File: src/rtl/sysbus_arbiter_pkg.sv
// rtl/sysbus_arbiter_pkg.sv - shared encodings for the two-port system bus arbiter
package sysbus_arbiter_pkg;

   typedef enum logic [2:0] {
      ST_IDLE,
      ST_STROBE,
      ST_XFER,
      ST_LAST,
      ST_DONE
   } state_t;

   localparam logic READ   = 1'b1;
   localparam logic WRITE  = 1'b0;
   localparam int   NPORTS = 2;

   function automatic logic [7:0] word_byte(input logic [31:0] w, input logic [1:0] idx);
      return 8'(w >> {idx, 3'b000});
   endfunction

endpackage

File: src/rtl/sysbus_arbiter_rr_pick.sv
// rtl/sysbus_arbiter_rr_pick.sv - round-robin winner select for two requesters
module rr_pick (
   input  logic [1:0] req,
   input  logic       last,
   output logic       winner,
   output logic       valid
);

   // A tie goes to the port that was not served last; a lone request wins outright.
   always_comb begin
      valid  = |req;
      winner = (&req) ? ~last : req[1];
   end

endmodule

File: src/rtl/sysbus_arbiter.sv
// rtl/sysbus_arbiter.sv - two-port word bus to byte-wide system memory arbiter
module sysbus_arbiter
   import sysbus_arbiter_pkg::*;
(
   input  logic        clk,
   input  logic        rst_n,
   input  logic        req0,
   input  logic        rw0,
   input  logic [13:0] addr0,
   input  logic [31:0] wdata0,
   output logic [31:0] rdata0,
   output logic        ack0,
   input  logic        req1,
   input  logic        rw1,
   input  logic [13:0] addr1,
   input  logic [31:0] wdata1,
   output logic [31:0] rdata1,
   output logic        ack1,
   output logic [15:0] mem_address,
   output logic [7:0]  mem_data_out,
   input  logic [7:0]  mem_data_in,
   output logic        mem_rw,
   output logic        mem_strobe,
   output logic        busy,
   output logic        grant_id
);

   state_t            state, state_n;
   logic [1:0]        cnt, cnt_n;
   logic              lat_rw, rw_n;
   logic [13:0]       lat_addr, addr_n;
   logic [31:0]       lat_wdata, wdata_n;
   logic              gid_n;
   logic              last_grant;
   logic [23:0]       rbuf;
   logic [NPORTS-1:0] req_vec;
   logic              pick, pick_valid;

   assign req_vec = {req1, req0};

   rr_pick u_pick (
      .req    (req_vec),
      .last   (last_grant),
      .winner (pick),
      .valid  (pick_valid)
   );

   always_comb begin
      state_n = state;
      cnt_n   = cnt;
      rw_n    = lat_rw;
      addr_n  = lat_addr;
      wdata_n = lat_wdata;
      gid_n   = grant_id;
      case (state)
         ST_IDLE: begin
            if (pick_valid) begin
               state_n = ST_STROBE;
               cnt_n   = 2'd0;
               gid_n   = pick;
               rw_n    = pick ? rw1    : rw0;
               addr_n  = pick ? addr1  : addr0;
               wdata_n = pick ? wdata1 : wdata0;
            end
         end
         ST_STROBE: begin
            state_n = ST_XFER;
            cnt_n   = 2'd0;
         end
         ST_XFER: begin
            if (cnt == 2'd3) state_n = ST_LAST;
            else             cnt_n   = cnt + 2'd1;
         end
         ST_LAST: state_n = ST_DONE;
         ST_DONE: state_n = ST_IDLE;
         default: state_n = ST_IDLE;
      endcase
   end

   // Outputs are flops loaded from the next-state view so they line up with the state they describe.
   always_ff @(posedge clk or negedge rst_n) begin
      if (!rst_n) begin
         state        <= ST_IDLE;
         cnt          <= 2'd0;
         lat_rw       <= 1'b0;
         lat_addr     <= '0;
         lat_wdata    <= '0;
         last_grant   <= 1'b1;
         rbuf         <= '0;
         rdata0       <= '0;
         rdata1       <= '0;
         ack0         <= 1'b0;
         ack1         <= 1'b0;
         mem_address  <= '0;
         mem_data_out <= '0;
         mem_rw       <= 1'b0;
         mem_strobe   <= 1'b0;
         busy         <= 1'b0;
         grant_id     <= 1'b0;
      end else begin
         state      <= state_n;
         cnt        <= cnt_n;
         lat_rw     <= rw_n;
         lat_addr   <= addr_n;
         lat_wdata  <= wdata_n;
         grant_id   <= gid_n;
         mem_strobe <= (state_n == ST_STROBE);
         busy       <= (state_n != ST_IDLE);
         ack0       <= (state_n == ST_DONE) && !gid_n;
         ack1       <= (state_n == ST_DONE) &&  gid_n;

         if (state_n == ST_STROBE || state_n == ST_XFER) begin
            mem_address  <= {addr_n, cnt_n};
            mem_rw       <= rw_n;
            mem_data_out <= (rw_n == WRITE) ? word_byte(wdata_n, cnt_n) : 8'h00;
         end else begin
            mem_data_out <= 8'h00;
         end

         // Read data lags its address by one cycle, so byte cnt-1 arrives while cnt is presented.
         if (state == ST_XFER && lat_rw == READ) begin
            case (cnt)
               2'd1:    rbuf[7:0]   <= mem_data_in;
               2'd2:    rbuf[15:8]  <= mem_data_in;
               2'd3:    rbuf[23:16] <= mem_data_in;
               default: ;
            endcase
         end

         if (state == ST_LAST && lat_rw == READ) begin
            if (grant_id) rdata1 <= {mem_data_in, rbuf};
            else          rdata0 <= {mem_data_in, rbuf};
         end

         if (state == ST_DONE) last_grant <= grant_id;
      end
   end

endmodule

File: config.mk
export PLATFORM = asap7
export DESIGN_NAME = sysbus_arbiter
export DESIGN_NICKNAME = d
export VERILOG_FILES = /design/src/rtl/sysbus_arbiter_pkg.sv /design/src/rtl/sysbus_arbiter_rr_pick.sv /design/src/rtl/sysbus_arbiter.sv
export SDC_FILE = /design/constraint.sdc
export NUM_CORES = 1
export LEC_CHECK = 0
export BUFFER_PORTS_ARGS = -buffer_cell BUFx4_ASAP7_75t_R
export CAP_MARGIN = 40
export CORE_MARGIN = 0.5
export CORE_UTILIZATION = 50
export CORNER = BC
export DETAILED_ROUTE_END_ITERATION = 12
export GPL_TIMING_DRIVEN = 0
export PLACE_DENSITY = 0.78
export SYNTH_ARGS = -nofsm -noshare
export SYNTH_HDL_FRONTEND = slang
export SYNTH_HIERARCHICAL = 1
export SYNTH_MINIMUM_KEEP_SIZE = 0
export SYNTH_SLANG_ARGS = --single-unit
File: constraint.sdc
# times in ps, capacitances in fF
create_clock -name clk -period 200 [get_ports clk]
set_input_delay 40 -clock clk [delete_from_list [all_inputs] [get_ports clk]]
set_output_delay 40 -clock clk [all_outputs]
set_load 2 [all_outputs]
==> results.yml <==
timing:
  worstMarginPinSlew_ps: 150
  setup_viol: 49
  finalCritPeriodShare_pct: 106
  holdWs_ps: 5.55
  finalHoldViolCount: 0
  slew_violations: 0
  fmax_ghz: 4.70
  max-slew-margin-rel_pct: 53.3
  rsz0062_at_grt: "true"
  finalCriticalPeriod_ps: 213
  fin_skew_ps: 4.68
  setup_ws_ps: -12.8
clock_network:
  ctsRootBufferMaster: "BUFx4"
  numClockSinks: 171
  cts-htree-levels: 4
  cts_tree: "done"
  clkTransAtPathRegs_ps: 16
  clk_latency_ps: 64
  cts_buffer_depth: 2
  cts_made_buffers: 17
flow_run:
  drv_cap: 0
worst_setup_path:
  crit_path_start: "state[0]"
  crit_slowest_cell: "DFFASRHQNx1"
  r2r_start: "state[0]"
  path_class: "flip-flop to flip-flop"
  required_ps: 247
  max_stage_delay_ps: 42
  worstPathArrival_ps: 260
  end_kind: "flip-flop"
  worstSetupStartpointType: "flip-flop"
  critPathMaxFanout: 5
  crit_chain: "BUFx6f -> NAND2x2 -> OR2x6 -> INVx5 -> BUFx6f -> OA211x2 -> AO221x1 -> OAI21x1 -> OA211x2"
synthesis:
  yosys-top-cells-area: "DFFASRHQNx1, NAND2x1, OA21x2, AOI21x1, INVx1"
  synth_top_area_share_pct: 53.4
  synth_area_leader_cell: "DFFASRHQNx1"
  synth_common_cells: "DFFASRHQNx1, INVx1, NAND2x1"
  async_flop_share_pct: 100
  synth_ff_type: "DFFASRHQNx1"
  ys_seq_elements: 171
  ys_seq_area_share_pct: 53.4
  synthCells: 830
  ys_types: 32
  synth.avg_cell_area_um2: 0.146
  syn_area_um2: 121
  synth_warnings: 33
  synth.most_common_cell: "DFFASRHQNx1"
detailed_routing:
  route.detailed.drc: 0
  route.top_layer_used: "M5"
  post_drt_wl_per_cell_um: 1.91
  post_drt_via_cell_ratio: 6.47
  wl_m3_um: 1360
  wirelength_m2_um: 938
  wl_m4_um: 321
  wl_um: 2680
  first_iter_violations: 182
  antenna_left: 0
  drt_first_pass_iters: 4
  vias: 9100
place:
  dp.final_hpwl_um: 1910
  gp_congestion: 0.557
  dp_slack_ps: -32.7
  portBuffers: 199
power:
  p_leak_nw: 95.4
  powerDensity_nw_per_um2: 47400
  irDropWorstVdd_v: 0.0176
global_route:
  grt_pass1_wl_um: 4200
  grt_max_degree: 67
  grt_use_total_pct: 11.7
  grt-ovfl-total: 0
  first_global_vias: 8475
status:
  violations: "setup timing"
  run_status: "finished with violations"
min_path:
  min_path_type: "input pin to flip-flop"
  hp-start: "wdata0[24]"
die:
  row_count: 57
  ios: 200
  fp.dieArea_um2: 275
  floorplan.initialDensity_pct: 50.9
  core_area_um2: 239
  die_w_um: 16.6
  dieHeight_um: 16.6
layout:
  drive_above_1_share_pct: 42.8
  antennaDiodeCount: 0
  fillers: 1145
  syn_to_final_growth_pct: 40.1
  nNetsFinal: 1385
==> final timing paths <==
path / end / slack, ps / cells past startpoint
min in group asynchronous: rdata1[5] / 7 / 3
hold reg to reg: lat_addr[4] / 37 / 1
setup reg to reg: mem_data_out[0] / -13 / 9
setup / recovery: mem_data_out[0] / -13 / 9
hold / removal: lat_wdata[24] / 6 / 4
max in group asynchronous: last_grant / 34 / 5
==> where the power goes <==
part	switching, W	internal [W]
clock network	0.000519	0.000582
registers	0.000464	0.00228
logic	0.00187	0.00235
==> flip-flops by register name, summed over array words and instances (netlist names), 2 cells and up <==
register and count:
state 3, rdata0 32, mem_address 16, mem_data_out 8, lat_addr 14, rbuf 24, cnt 2, rdata1 32
lat_wdata 32
==> critical path, delay by kind of cell (launching register included) <==
kind / cells / cell delay, ps
compound gates: 4 / 83
flops: 1 / 42
buf+inv: 3 / 37
simple gates: 2 / 30
==> per-stage QoR <==
| stage | instances | TNS (ps) | instance area (um2) | total power, W | utilization [%] |
|---|---|---|---|---|---|
| finish | 1406 | -308 | 170 | 0.00806 | 71.3 |
| floorplan | 1000 | -14.3 | 129 | 0.00530 | - |
| CTS | 1385 | -65.0 | 164 | 0.00775 | 68.8 |
| global placement | 1313 | -1820 | 153 | 0.00629 | 64.1 |
| detailed placement | 1315 | -1878 | 153 | 0.00634 | 64.3 |
| global route | 1406 | -575 | 170 | 0.00830 | 71.3 |
==> layer usage <==
metal  vias to the layer above  GRT usage, %
M7                           -             0
M4                         105          4.00
M1                        3368             -
M2                        4915          28.3
M5                           0          2.36
M3                         712          23.3
M6                           0             0
==> cells in the final DEF (no fill, tap or decap), types with 16 or more instances in the layout <==
| master | synthesis | final |
|---|---|---|
| AND2x4 | 0 | 25 |
| AO21x1 | 24 | 24 |
| AOI21x1 | 66 | 66 |
| BUFx10 | 0 | 16 |
| BUFx2 | 47 | 21 |
| BUFx3 | 4 | 38 |
| BUFx4 | 0 | 202 |
| BUFx6f | 1 | 31 |
| DFFASRHQNx1 | 171 | 171 |
| INVx1 | 157 | 155 |
| NAND2x1 | 109 | 98 |
| OA211x2 | 56 | 56 |
| OA21x2 | 77 | 77 |
| OAI21x1 | 17 | 17 |
| TIEHIx1 | 1 | 171 |
==> timing repair <==
action                                 CTS  global route
endpoints found under the hold margin   34            23
pin swaps                               21            16
gates cloned                             5             8
setup buffers                           32             7
gates resized for setup                 73            79
hold buffers                             3             7
setup endpoints to repair              110           124
==> final cells by class <==
class	instances	area [um2]	area share, %
Timing Repair Buffer	261	27.2	16.0
Sequential cell	171	64.8	38.1
Clock inverter	11	1.24	0.729
Buffer	50	6.75	3.97
Multi-Input combinational cell	447	48.0	28.2
Clock buffer	21	3.97	2.33
Inverter	160	7.13	4.20
Tie cell	171	7.48	4.40
Tap cell	114	3.32	1.96
==> kinds of logic after synthesis <==
family / Yosys count / share of synthesized area (%)
AOI/OAI and AO/OA: 253 / 23.2
xor gates and xnor gates: 1 / 0.132
buffers and inverters: 213 / 9.14
DFF: 171 / 53.4
other: 1 / 0.0360
and+or+nand+nor: 191 / 14.0
Power figures use the tool's default switching activity.
